[src/rtl/encoder_period_meter.sv]
// Quadrature encoder front end: synchronizes and deglitches A/B, tracks x4 position,
// and measures the clk-cycle period between filtered A rising edges for the speed loop.
module encoder_period_meter #(
   parameter int unsigned         FILTER_LEN = 4,
   parameter int unsigned         PERIOD_W   = 16,
   parameter logic [PERIOD_W-1:0] TIMEOUT    = {PERIOD_W{1'b1}}
) (
   input  logic                clk,
   input  logic                rst,
   input  logic                meas_en,
   input  logic                encoder_a,
   input  logic                encoder_b,
   output logic [PERIOD_W-1:0] period_out,
   output logic                period_valid,
   output logic                direction,
   output logic [15:0]         position,
   output logic                stalled,
   output logic                qerr
);

   typedef enum logic {IDLE = 1'b0, ARMED = 1'b1} state_t;

   localparam logic [3:0]          FILT_LAST = 4'(FILTER_LEN - 1);
   localparam logic [PERIOD_W-1:0] CNT_ZERO  = {PERIOD_W{1'b0}};
   localparam logic [PERIOD_W-1:0] CNT_ONE   = {{(PERIOD_W-1){1'b0}}, 1'b1};

   // Channel vectors are packed as {A, B} so the filtered pair reads directly as a Gray code
   logic [1:0] meta_r, sync_r, filt_r, prev_r;
   logic [3:0] fcnt_r [2];

   logic [1:0]          quad_s;
   logic                a_rise_s;
   logic [15:0]         pos_nxt_s, position_r;
   logic                qerr_nxt_s, qerr_r;

   state_t              state_r, state_nxt_s;
   logic [PERIOD_W-1:0] cnt_r, cnt_nxt_s, cnt_inc_s;
   logic [PERIOD_W-1:0] period_r, period_nxt_s;
   logic                valid_r, valid_nxt_s;
   logic                stalled_r, stalled_nxt_s;
   logic                dir_r, dir_nxt_s;

   // Classifies a filtered {A,B} transition: 00 none, 01 forward, 10 reverse, 11 illegal
   function automatic logic [1:0] quad_step(input logic [1:0] prev, input logic [1:0] cur);
      logic [1:0] step;
      case ({prev, cur})
         4'b0010, 4'b1011, 4'b1101, 4'b0100: step = 2'b01;
         4'b1000, 4'b1110, 4'b0111, 4'b0001: step = 2'b10;
         4'b0011, 4'b1100, 4'b0110, 4'b1001: step = 2'b11;
         default:                            step = 2'b00;
      endcase
      return step;
   endfunction

   // Two-flop synchronizer, per-channel glitch filter and previous-level register
   always_ff @(posedge clk or negedge rst) begin
      if (!rst) begin
         meta_r    <= 2'b00;
         sync_r    <= 2'b00;
         filt_r    <= 2'b00;
         prev_r    <= 2'b00;
         fcnt_r[0] <= 4'd0;
         fcnt_r[1] <= 4'd0;
      end else begin
         meta_r <= {encoder_a, encoder_b};
         sync_r <= meta_r;
         prev_r <= filt_r;
         for (int ch = 0; ch < 2; ch++) begin
            if (sync_r[ch] != filt_r[ch]) begin
               if (fcnt_r[ch] == FILT_LAST) begin
                  filt_r[ch] <= ~filt_r[ch];
                  fcnt_r[ch] <= 4'd0;
               end else begin
                  fcnt_r[ch] <= fcnt_r[ch] + 4'd1;
               end
            end else begin
               fcnt_r[ch] <= 4'd0;
            end
         end
      end
   end

   assign quad_s   = quad_step(prev_r, filt_r);
   assign a_rise_s = filt_r[1] & ~prev_r[1];

   // Next position and error pulse from the decoded transition
   always_comb begin
      pos_nxt_s  = position_r;
      qerr_nxt_s = 1'b0;
      case (quad_s)
         2'b01:   pos_nxt_s  = position_r + 16'd1;
         2'b10:   pos_nxt_s  = position_r - 16'd1;
         2'b11:   qerr_nxt_s = 1'b1;
         default: pos_nxt_s  = position_r;
      endcase
   end

   // Position counter and qerr pulse registers
   always_ff @(posedge clk or negedge rst) begin
      if (!rst) begin
         position_r <= 16'd0;
         qerr_r     <= 1'b0;
      end else begin
         position_r <= pos_nxt_s;
         qerr_r     <= qerr_nxt_s;
      end
   end

   assign cnt_inc_s = (cnt_r == TIMEOUT) ? cnt_r : cnt_r + CNT_ONE;

   // Period FSM next state; an A rise takes priority over a simultaneous timeout
   always_comb begin
      state_nxt_s   = state_r;
      cnt_nxt_s     = cnt_r;
      period_nxt_s  = period_r;
      valid_nxt_s   = 1'b0;
      stalled_nxt_s = stalled_r;
      dir_nxt_s     = dir_r;
      if (!meas_en) begin
         state_nxt_s = IDLE;
         cnt_nxt_s   = CNT_ZERO;
      end else begin
         case (state_r)
            IDLE: begin
               if (a_rise_s) begin
                  cnt_nxt_s   = CNT_ONE;
                  state_nxt_s = ARMED;
               end else begin
                  cnt_nxt_s   = cnt_inc_s;
               end
            end
            ARMED: begin
               if (a_rise_s) begin
                  period_nxt_s  = cnt_r;
                  valid_nxt_s   = 1'b1;
                  cnt_nxt_s     = CNT_ONE;
                  stalled_nxt_s = 1'b0;
                  dir_nxt_s     = ~filt_r[0];
               end else if (cnt_r == TIMEOUT) begin
                  period_nxt_s  = TIMEOUT;
                  valid_nxt_s   = 1'b1;
                  stalled_nxt_s = 1'b1;
                  state_nxt_s   = IDLE;
               end else begin
                  cnt_nxt_s     = cnt_inc_s;
               end
            end
            default: begin
               state_nxt_s = IDLE;
               cnt_nxt_s   = CNT_ZERO;
            end
         endcase
      end
   end

   // Period FSM state and registered measurement outputs
   always_ff @(posedge clk or negedge rst) begin
      if (!rst) begin
         state_r   <= IDLE;
         cnt_r     <= CNT_ZERO;
         period_r  <= CNT_ZERO;
         valid_r   <= 1'b0;
         stalled_r <= 1'b1;
         dir_r     <= 1'b0;
      end else begin
         state_r   <= state_nxt_s;
         cnt_r     <= cnt_nxt_s;
         period_r  <= period_nxt_s;
         valid_r   <= valid_nxt_s;
         stalled_r <= stalled_nxt_s;
         dir_r     <= dir_nxt_s;
      end
   end

   assign period_out   = period_r;
   assign period_valid = valid_r;
   assign direction    = dir_r;
   assign position     = position_r;
   assign stalled      = stalled_r;
   assign qerr         = qerr_r;

endmodule
[config.mk]
export PLATFORM = ihp-sg13g2
export DESIGN_NAME = encoder_period_meter
export DESIGN_NICKNAME = d
export VERILOG_FILES = /design/src/rtl/encoder_period_meter.sv
export SDC_FILE = /design/constraint.sdc
export NUM_CORES = 1
export LEC_CHECK = 0
export ABC_AREA = 1
export BUFFER_PORTS_ARGS = -buffer_cell sg13g2_buf_2
export CAP_MARGIN = 20
export CORE_ASPECT_RATIO = 1.2
export CORE_MARGIN = 18
export CORE_UTILIZATION = 58
export DETAILED_ROUTE_END_ITERATION = 10
export PLACE_DENSITY = 0.92
export SLEW_MARGIN = 15
export SYNTH_ARGS = -nofsm -noshare
export SYNTH_HDL_FRONTEND = slang
export SYNTH_SLANG_ARGS = --single-unit
[constraint.sdc]
create_clock -name clk -period 2.6 [get_ports clk]
set_clock_uncertainty 0.1 [all_clocks]
set_input_delay 0.26 -clock clk [delete_from_list [all_inputs] [get_ports clk]]
set_output_delay 0.26 -clock clk [all_outputs]
set_load 0.005 [all_outputs]
# After elaboration in Yosys (flattened, before gate mapping)
# Memory sizes are Yosys's and may differ from the RTL's.
# Cells that the tools add are included.
# op_classes
add_sub_neg	5
n_eq_ne	9
n_mux	25
n_bitwise	5
n_reduce_logical	6
# ops
op	n
16-bit two-way mux	7
16-bit one-hot mux with 2 select lines	2
16-bit by 1-bit adder with 16-bit output, second input constant	2
16-bit == test, second input constant	1
4-bit two-way mux	4
16-bit by 1-bit subtractor with 16-bit output, second input constant	1
1-bit two-way mux	11
4-bit by 1-bit adder with 4-bit output, second input constant	2
4-bit by 2-bit == test with 1-bit output, second input constant	2
3-bit AND reduction	2
2-bit == test, second input constant	2
4-bit inequality test, second input constant	1
1-bit inverter	4
2-bit AND reduction	2
2-bit nonzero test	2
2-bit by 1-bit == test with 1-bit output, second input constant	1
1-bit inequality test	2
1-bit one-hot mux with 2 select lines	1
1-bit bitwise AND	1
# totals
ff_bits	69
mem_bits_ro	32
inputBits	5
out_inout_bits	36
word_cells	66
n_memories	1
# mem_list
memory	depth	width	rd	rd_ports_with_merged_regs	wr	line	source
(no name shown)	16	2	1	0	0	46	case ({prev, cur})

# Depth between registers and ports, before layout
# Gate-level depths: netlist (run 1).
# depth
ltp_word	6
mapped_depth	22
ltp_nobuf	22

# Least setup slack after synthesis (run 1)
# No wires, ideal clock.
# synth_timing
path_type	register -> register
startpoint	reg prev_r[0]
endpoint	reg position_r[14] (netlist: position[14])
arrival_ps	1713
slack_ps	661
stages_incl_launch_ff	21
synth_period_minus_slack_ps	1939
cell_sequence	dfrbpq_1 -> nand2_1 -> nand3_1 -> nand2_2 -> nor2_2 -> nor2b_2 -> o21ai_1 -> nand2_1 -> nand2_1 -> nand3_1 -> nand2_1 -> nand3_1 -> nand2_2 -> nand3_1 -> nand2_1 -> nand2_2 -> o21ai_1 -> nand3_1 -> nand2_1 -> xnor2_1 -> a21oi_1
# synth_between
elab_chain_cells	3
# synth_rtl
item	line	source
start: declaration	28	logic [1:0] meta_r, sync_r, filt_r, prev_r;
start signal: assignment	67	prev_r <= filt_r;
memory 16 x 2 bit *	-	
2-bit == test or 2-bit by 1-bit == test with 1-bit output (tied branches)	90	case (quad_s)
16-bit one-hot mux with 2 select lines or 2-bit nonzero test (tied branches)	-	
end signal: assignment	104	position_r <= pos_nxt_s;
end: declaration	33	logic [15:0] pos_nxt_s, position_r;
# Mark *: on every way between the ends. The rest lies on a longest branch, timed or not.
# A chain may end at the register's enable or synchronous reset.

# Final worst setup path (run 1)
# layout_timing
startpoint	reg cnt_r[1]
endpoint	reg cnt_r[9]
# layout_between
elab_chain_cells	6
# layout_rtl
item	line	source
start: declaration	37	logic [PERIOD_W-1:0] cnt_r, cnt_nxt_s, cnt_inc_s;
start signal: assignment	167	cnt_r <= cnt_nxt_s;
16-bit by 1-bit adder with 16-bit output or 16-bit == test (tied branches)	109, 139	
16-bit two-way mux	109	assign cnt_inc_s = (cnt_r == TIMEOUT) ? cnt_r : cnt_r + CNT_ONE;
16-bit two-way mux	139	end else if (cnt_r == TIMEOUT) begin
16-bit two-way mux	133	if (a_rise_s) begin
16-bit one-hot mux with 2 select lines	123	case (state_r)
16-bit two-way mux	119	if (!meas_en) begin
# Parallel ways exist; a longest one is shown, timed or not. The select of a mux whose other input is x is not followed.

==> results of run 1 <==
cell usage after synthesis (all sizes together):
master and number:
nor4 3, nand4 1, dfrbpq 69, a21oi 25, inv 68, o21ai 37, xnor2 15, nor2 46
nand2b 5, nand3b 3, nand3 15, a22oi 17, nor3 11, buf 7, xor2 7, or2 2
nor2b 4, nand2 50
layout make-up:
cell class / count / area (µm²) / area share [%]
clock buffer: 17 / 392 / 5.58
clock inverter: 11 / 59.9 / 0.853
inverter: 68 / 372 / 5.30
multi-input combinational: 241 / 2220 / 31.6
sequential: 69 / 3380 / 48.2
timing repair buffer: 68 / 595 / 8.48
stage by stage:
step | util (%) | area (µm²)
after floorplan | - | 6020
final | 69.1 | 7020
after CTS | 69.1 | 7020
after detailed placement | 64.2 | 6520
after global routing | 69.1 | 7020
after global placement | 64.2 | 6520
worst max-delay path, stage by stage (launching register included):
cell	delay, ps
dfrbpq_1	200
nand2_1	90
nor2_1	60
inv_1	70
nor4_2	140
nand2_1	130
nor4_1	260
nand2_1	130
nor2_1	130
nand2_1	100
nor2_1	130
nand2_1	160
nor2_2	120
nor2_1	100
nand2_1	70
nor2_1	50
o21ai_1	100
o21ai_1	70
routing by layer:
layer,part of all wire [%],up-vias
Metal3,36,94
Metal4,4.5,2
Metal1,-,1466
Metal2,59,1207
Metal5,0.18,-
cells by family (layout without fill, tap and decap cells):
| logic type | after synthesis | in the layout | share of synthesized area [%] |
|---|---|---|---|
| AND/OR/NAND/NOR | 140 | 140 | 19.2 |
| flip-flops | 69 | 69 | 56.1 |
| XOR/XNOR | 22 | 22 | 5.30 |
| AO/OA/AOI/OAI | 79 | 79 | 12.4 |
| buffers and inverters | 75 | 164 | 7.02 |
state kept, by name (all words and copies together), names as in the netlist, 2 cells and up:
| register | count |
|---|---|
| position | 16 |
| prev_r | 2 |
| sync_r | 2 |
| cnt_r | 16 |
| fcnt_r | 8 |
| filt_r | 2 |
| meta_r | 2 |
| period_out | 16 |
how the worst min path moves through the flow:
stage	to	startpoint	depth (start not counted)	slack [ps]
after global routing	cnt_r[11]	rst	1	30
after CTS	period_out[7]	rst	1	30
final	cnt_r[12]	rst	1	40
after detailed placement	sync_r[1]	meta_r[1]	0	90
after floorplan	sync_r[0]	meta_r[0]	0	80
after global placement	sync_r[1]	meta_r[1]	0	90
layout by cell type (no fill, tap or decap), drive strengths merged, types with 4 or more instances in the layout:
cell type  count
buf           82
inv           79
dfrbpq        69
nand2         50
nor2          46
o21ai         37
a21oi         25
a22oi         17
xnor2         15
nand3         15
nor3          11
xor2           7
nand2b         5
nor2b          4
repair_timing:
| action | 4_1_cts | 5_1_grt |
|---|---|---|
| endpoints found under the hold margin | 3 | 0 |
| endpoints found under the setup margin | 0 | 1 |
| resized for setup | 0 | 1 |
| hold buffers | 3 | 0 |
power by group through the flow:
stage	Sequential, mW	Clock (mW)	Combinational [mW]
2_1_floorplan	2.09	0	1.18
3_3_place_gp	2.12	0	1.60
3_5_place_dp	2.13	0	1.68
4_1_cts	2.12	0.779	1.70
5_1_grt	2.14	0.821	1.92
6_report	2.11	0.765	1.70
==> results.py, run 1 <==
metrics = {
    "setup_path": {
        "endpoint_kind": "register",
        "crit_type": "reg2reg",
        "r2r_cells": 17,
        "path_max_fanout": 3,
        "r2r-start": "cnt_r[1]",
        "startpoint_type": "register",
        "required_ps": 2700,
        "cp.arrival_ps": 2430,
        "ff2ff_setup_slack_ps": 260,
        "crit_start": "cnt_r[1]",
        "timing.rr.end": "cnt_r[9]",
        "cp-endpoint": "cnt_r[9]",
    },
    "clock_network": {
        "clkTransAtPathRegs_ps": 30,
        "cts_buffers": 17,
        "insertion_delay_ps": 330,
        "cts_setup_buffers": 0,
        "cts_tree": "built",
        "cts_buffer_depth": 2,
        "cts_max_level": 4,
        "root_buffer": "buf_4",
        "cts_sinks": 69,
    },
    "power_and_ir_drop": {
        "power_mw": 4.58,
        "seqPwrFrac_pct": 46.1,
        "power_frac_comb_pct": 37.2,
        "power_density_nw_per_um2": 653,
        "clock_power_share_pct": 16.7,
        "intPower_mw": 3.14,
        "peakVddDrop_uv": 4990,
        "switching_share_pct": 31.5,
        "p_leak_nw": 241,
        "switchingPower_mw": 1.44,
    },
    "detailed_routing": {
        "wl_metal4_um": 451,
        "vias": 2769,
        "dr_wl_metal3_um": 3640,
        "finalWirelength_um": 10100,
        "avgViaCountPerCell": 5.84,
        "wire_per_inst_um": 21.4,
        "ant_nets": 0,
        "wl_metal2_um": 6020,
        "firstDrtPassIters": 4,
        "initialDrtViolationCount": 194,
        "drc": 0,
    },
    "timing": {
        "setup_tns_ps": 0,
        "rsz0062_at_grt": "false",
        "timing.fmax_ghz": 0.428,
        "fanout_violations": 1,
        "final.period_utilization_pct": 89.8,
        "hold_violations": 0,
        "max-slew-margin-rel_pct": 88.1,
        "finalSetupViolCount": 0,
        "worst_pin_slew_ps": 298,
        "period_needed_ps": 2340,
        "fin_hold_ws_ps": 41.0,
        "timing.final.ws_setup_ps": 265,
        "maxSlewViolCount": 0,
    },
    "layout": {
        "final_cell_count_no_fill": 474,
        "nets": 470,
        "drive_gt1_share_pct": 14.3,
        "fillCellCount": 477,
        "diodes": 0,
        "area_growth_pct": 16.5,
    },
    "global_route": {
        "use_metal2_pct": 22.0,
        "grtUsagemetal3_pct": 10.4,
        "grt_pass1_wl_um": 16900,
        "grt_use_total_pct": 7.83,
        "grt_pass1_vias": 2711,
        "grt_antenna_before_repair": 0,
        "grtUsagemetal4_pct": 0.170,
        "grt_max_degree": 17,
        "busiest_layer": "Metal2",
        "grt.overflow.total": 0,
    },
    "synthesis": {
        "synth_area_leaders": "dfrbpq_1 (56%), inv_1 (6.1%), o21ai_1 (5.6%), nand2_1 (5.5%), nor2_1 (5.2%)",
        "syn_nets": 390,
        "synth_area_um2": 6020,
        "synth_top_area_share_pct": 56.1,
        "yosysTopAreaCell": "dfrbpq_1",
        "yosysUniqueCellTypes": 23,
        "ys_ff_latch": 69,
        "syn_avg_cell_area_um2": 15.6,
        "ys_seq_area_share_pct": 56.1,
        "ys_warn_count": 1,
        "synth_cells": 385,
    },
    "die": {
        "fp.dieH_um": 148,
        "initial_core_util_pct": 59.3,
        "ios": 41,
        "die_w_um": 129,
        "nWellTaps": 0,
        "coreArea_um2": 10200,
        "row_count": 29,
        "die_area_um2": 19000,
    },
    "status": {
        "violations": "fanout limit",
        "status": "finished, violations left",
    },
    "place": {
        "dp.cells": 443,
        "pre_cts_ws_ps": 277,
        "dp_hpwl_um": 7780,
        "portBuffers": 40,
        "routabilityCongestion": 0.469,
    },
    "hold_path": {
        "hp-class": "in2async",
    },
    "flow_run": {
        "maxCapViolCount": 0,
    },
}
No activity file was read; power rests on OpenSTA's default activity.
==> run 2: changes to the inputs <==
--- a/config.mk
+++ b/config.mk
@@ -10,9 +10,10 @@
 export CAP_MARGIN = 20
 export CORE_ASPECT_RATIO = 1.2
 export CORE_MARGIN = 18
-export CORE_UTILIZATION = 58
+export CORE_UTILIZATION = 59
+export CTS_BUF_LIST = sg13g2_buf_4 sg13g2_buf_8
 export DETAILED_ROUTE_END_ITERATION = 10
-export PLACE_DENSITY = 0.92
+export PLACE_DENSITY = 0.93
 export SLEW_MARGIN = 15
 export SYNTH_ARGS = -nofsm -noshare
 export SYNTH_HDL_FRONTEND = slang
==> results.py, run 2 (synthesized netlist as in run 1, its figures left out) <==
metrics = {
    "status": {
        "status": "finished, violations left",
        "violations": "fanout limit",
    },
    "timing": {
        "period_needed_ps": 2340,
        "fanout_violations": 1,
        "rsz0062_at_grt": "false",
        "worst_pin_slew_ps": 349,
        "setup_tns_ps": 0,
        "finalSetupViolCount": 0,
        "maxSlewViolCount": 0,
        "max-slew-margin-rel_pct": 86.1,
        "final.period_utilization_pct": 89.8,
        "timing.fmax_ghz": 0.428,
        "hold_violations": 0,
    },
    "global_route": {
        "grt_max_degree": 17,
        "grt_antenna_before_repair": 0,
        "grt_pass1_vias": 2732,
        "grt.overflow.total": 0,
        "grt_use_total_pct": 7.77,
        "grt_pass1_wl_um": 16400,
    },
    "setup_path": {
        "cpMostUsedCell": "nand3_1",
        "endpoint_kind": "register",
        "critPathSlowestCell": "dfrbpq_1",
        "crit_type": "reg2reg",
        "required_ps": 2710,
        "slowest_delay_ps": 230,
        "path_max_fanout": 8,
        "cp.arrival_ps": 2450,
        "path_cells": "inv_2 -> nand2_1 -> nand3_1 -> nand2_2 -> nor2_2 -> buf_1 -> xnor2_1 -> a21oi_1 -> nand3_1 -> nand2_1 -> nand3_1 -> nand2_2 -> nand3_1 -> nand2_1 -> nand2_2 -> o21ai_1 -> nand3_1 -> nand2_1 -> xnor2_1 -> a21oi_1",
        "startpoint_type": "register",
    },
    "die": {
        "fp.dieH_um": 147,
        "ios": 41,
        "die_w_um": 128,
        "coreArea_um2": 10100,
        "die_area_um2": 18800,
        "row_count": 29,
        "initial_core_util_pct": 59.9,
        "nWellTaps": 0,
    },
    "power_and_ir_drop": {
        "intPower_mw": 3.13,
        "switching_share_pct": 31.7,
        "power_frac_comb_pct": 37.0,
        "switchingPower_mw": 1.45,
        "power_mw": 4.58,
        "seqPwrFrac_pct": 46.1,
        "peakVddDrop_uv": 5380,
        "power_density_nw_per_um2": 656,
        "clock_power_share_pct": 16.9,
        "p_leak_nw": 240,
    },
    "clock_network": {
        "cts_buffer_depth": 2,
        "cts_resized": 0,
        "clkTransAtPathRegs_ps": 30,
        "cts_tree": "built",
        "cts_setup_buffers": 0,
        "root_buffer": "buf_4",
        "insertion_delay_ps": 340,
        "cts_sinks": 69,
        "cts_max_level": 4,
        "cts_buffers": 17,
        "holdBufCountCts": 3,
    },
    "layout": {
        "layout_commonest_cell": "inv_1",
        "layout_common_cells": "inv_1 (78), dfrbpq_1 (69), nand2_1 (46)",
        "nets": 466,
        "final_cell_count_no_fill": 470,
        "area_growth_pct": 16.0,
        "diodes": 0,
        "drive_gt1_share_pct": 14.3,
    },
    "hold_path": {
        "hp-class": "in2async",
    },
    "detailed_routing": {
        "wire_per_inst_um": 21.0,
        "avgViaCountPerCell": 5.83,
        "ant_nets": 0,
        "vias": 2740,
        "initialDrtViolationCount": 183,
        "finalWirelength_um": 9860,
        "firstDrtPassIters": 4,
        "drc": 0,
    },
    "place": {
        "dp.cells": 439,
        "dp_hpwl_um": 7500,
        "portBuffers": 40,
        "routabilityCongestion": 0.475,
    },
    "flow_run": {
        "maxCapViolCount": 0,
    },
}
run 2: cell count changes in the layout (fill, tap and decap cells not counted), sizes merged:
cell  previous run  this run
buf             82        78
run 2: metrics by stage:
stage               hold slack (ps)  util, %  setup slack, ps  area [µm²]
finish                         62.8     69.5              264        6990
CTS                            57.6     69.5              296        6990
detailed placement             89.4     64.6              319        6490
global route                   41.9     69.5             22.5        6990
floorplan                      83.6        -              661        6020
global placement               88.0     64.6              462        6490
run 2: layer usage:
layer / vias up / GRT usage, % / wire (µm)
Metal1: 1454 / - / -
Metal3: 82 / 11.1 / 3760
Metal2: 1204 / 20.9 / 5710
Metal5: - / 0 / 0
Metal4: 0 / 0.0991 / 393
run 2: layout make-up:
type	count	area, µm²
Sequential cell	69	3380
Multi-Input combinational cell	241	2220
Timing Repair Buffer	64	564
Fill cell	448	3060
Clock inverter	11	59.9
Inverter	68	372
Clock buffer	17	392
run 2: critical path: cells and delay by family, from the launching register on:
| kind | cells | cell delay (ps) |
|---|---|---|
| simple gates | 13 | 1060 |
| buf+inv | 2 | 270 |
| flops | 1 | 230 |
| compound gates | 3 | 300 |
| xor+xnor | 2 | 260 |
run 2: worst paths after layout:
path,cells after the start,slack (ps),start,end
worst min-delay path,1,60,rst,cnt_r[13]
worst max-delay path,20,260,filt_r[0],position[14]
max in group asynchronous,4,1560,rst,position[5]
min in group clk,0,100,meta_r[0],sync_r[0]
worst max register to register,20,260,filt_r[0],position[14]
worst min register to register,0,100,meta_r[0],sync_r[0]
run 2: power by group through the flow:
stage	registers (mW)	logic [mW]	clock network [mW]
after floorplan	2.09	1.18	0
after global placement	2.12	1.60	0
after detailed placement	2.13	1.67	0
after CTS	2.12	1.70	0.781
after global routing	2.15	1.92	0.832
final	2.11	1.70	0.772
==> run 3: changes to the inputs <==
--- a/config.mk
+++ b/config.mk
@@ -8,9 +8,11 @@
 export ABC_AREA = 1
 export BUFFER_PORTS_ARGS = -buffer_cell sg13g2_buf_2
 export CAP_MARGIN = 20
+export CELL_PAD_IN_SITES_DETAIL_PLACEMENT = 1
+export CELL_PAD_IN_SITES_GLOBAL_PLACEMENT = 2
 export CORE_ASPECT_RATIO = 1.2
 export CORE_MARGIN = 18
-export CORE_UTILIZATION = 59
+export CORE_UTILIZATION = 39
 export CTS_BUF_LIST = sg13g2_buf_4 sg13g2_buf_8
 export DETAILED_ROUTE_END_ITERATION = 10
 export PLACE_DENSITY = 0.93
==> results.py, run 3 (synthesized netlist as in run 1, its figures left out) <==
metrics = {
    "clock_network": {
        "cts_max_level": 4,
        "cts_buffer_depth": 2,
        "cts_tree": "built",
        "cts_sinks": 69,
        "clkTransAtPathRegs_ps": 40,
        "cts_buffers": 17,
        "insertion_delay_ps": 330,
        "root_buffer": "buf_4",
    },
    "setup_path": {
        "cpMostUsedCell": "nand2_1",
        "startpoint_type": "register",
        "r2r-start": "filt_r[0]",
        "path_max_fanout": 8,
        "slowest_delay_ps": 230,
        "critPathSlowestCell": "dfrbpq_1",
        "endpoint_kind": "register",
        "crit_type": "reg2reg",
        "r2r_cells": 22,
        "required_ps": 2710,
        "path_cells": "inv_2 -> nand2_1 -> nand2_1 -> nand2_2 -> nor2_2 -> buf_2 -> inv_1 -> nand2_1 -> nand2_1 -> nand2_1 -> nand3_1 -> nand2_1 -> nand3_1 -> nand2_2 -> nand3_1 -> nand2_1 -> nand2_2 -> o21ai_1 -> nand3_1 -> nand2_1 -> xnor2_1 -> a21oi_1",
        "ff2ff_setup_slack_ps": 290,
        "cp.arrival_ps": 2420,
        "timing.rr.end": "position[14]",
    },
    "status": {
        "violations": "fanout limit",
        "status": "finished, violations left",
    },
    "detailed_routing": {
        "drc": 0,
        "initialDrtViolationCount": 151,
        "firstDrtPassIters": 4,
        "ant_nets": 0,
        "vias": 2696,
        "finalWirelength_um": 10900,
        "wire_per_inst_um": 23.1,
        "avgViaCountPerCell": 5.71,
    },
    "place": {
        "routabilityCongestion": 0.483,
        "portBuffers": 40,
        "pre_cts_ws_ps": 193,
        "dp_hpwl_um": 8380,
        "dp.cells": 441,
        "dpl_cell_area_um2": 6500,
    },
    "power_and_ir_drop": {
        "p_leak_nw": 478,
        "peakVddDrop_uv": 8400,
        "power_density_nw_per_um2": 653,
    },
    "layout": {
        "layout_common_cells": "inv_1 (78), dfrbpq_1 (69), nand2_1 (46)",
        "finalInstanceArea_um2": 7010,
        "fillCellCount": 1068,
        "area_growth_pct": 16.3,
        "layout_commonest_cell": "inv_1",
        "drive_gt1_share_pct": 14.6,
        "nets": 468,
        "diodes": 0,
        "final_cell_count_no_fill": 472,
    },
    "die": {
        "coreArea_um2": 14900,
        "initial_core_util_pct": 40.4,
        "ios": 41,
        "fp.dieH_um": 172,
        "row_count": 35,
        "nWellTaps": 0,
        "die_w_um": 149,
        "die_area_um2": 25700,
    },
    "timing": {
        "timing.fmax_ghz": 0.433,
        "final.period_utilization_pct": 88.8,
        "worst_pin_slew_ps": 291,
        "maxSlewViolCount": 0,
        "period_needed_ps": 2310,
        "fanout_violations": 1,
        "hold_violations": 0,
        "timing.final.ws_setup_ps": 292,
        "max-slew-margin-rel_pct": 88.4,
        "fin_hold_ws_ps": 54.4,
        "finalSetupViolCount": 0,
        "rsz0062_at_grt": "false",
        "setup_tns_ps": 0,
    },
    "global_route": {
        "grt.overflow.total": 0,
        "grt_use_total_pct": 6.33,
        "grt_pass1_vias": 2918,
        "grt_pass1_wl_um": 18400,
        "grt_max_degree": 17,
        "grt_antenna_before_repair": 0,
    },
    "hold_path": {
        "hp-class": "in2async",
    },
    "flow_run": {
        "maxCapViolCount": 0,
    },
}
## run 3: worst max path at each step
stage                    from      endpoint  slack [ps]  depth (start not counted)
finish              filt_r[0]  position[14]         290                         22
global route        filt_r[0]  position[14]          20                         22
CTS                 filt_r[0]  position[14]         190                         21
detailed placement  filt_r[0]  position[14]         190                         21
global placement    filt_r[0]  position[14]         260                         22
floorplan           prev_r[0]  position[14]         660                         20
## run 3: worst max-delay path, delay by kind of cell (launching register included)
kind,cells,cell delay (ps)
simple gates,16,1190
compound gates,2,210
flops,1,230
xor+xnor,1,90
buf+inv,3,360
## run 3: through the flow
step                power (mW)  util [%]
finish                    4.58      47.0
global route              4.94      47.0
CTS                       4.63      46.9
detailed placement        3.83      43.6
floorplan                 3.28         -
global placement          3.76      43.6
## run 3: routing by layer
metal	global-route usage [%]	wire, µm	vias up
Metal1	-	-	1463
Metal5	0	0	-
Metal2	17.1	6520	1217
Metal4	0.0360	80	0
Metal3	9.10	4330	16
## run 3: timing repair
action,4_1_cts,5_1_grt
resized for setup,0,1
hold buffers,3,0
setup buffers,0,0
endpoints found under the setup margin,0,2
endpoints found under the hold margin,4,0
## run 3: area by class of cell
cell class | instances | area [µm²] | share of cell area (%)
multi-input cells | 241 | 2220 | 31.7
repair buffers | 66 | 582 | 8.31
clock buffers | 17 | 392 | 5.59
clock inverters | 11 | 59.9 | 0.854
flip-flops and latches | 69 | 3380 | 48.2
inverters | 68 | 372 | 5.31
## run 3: power by group
part           switching [mW]  internal (mW)
clock                   0.303          0.476
sequential              0.167           1.94
combinational           0.965          0.721
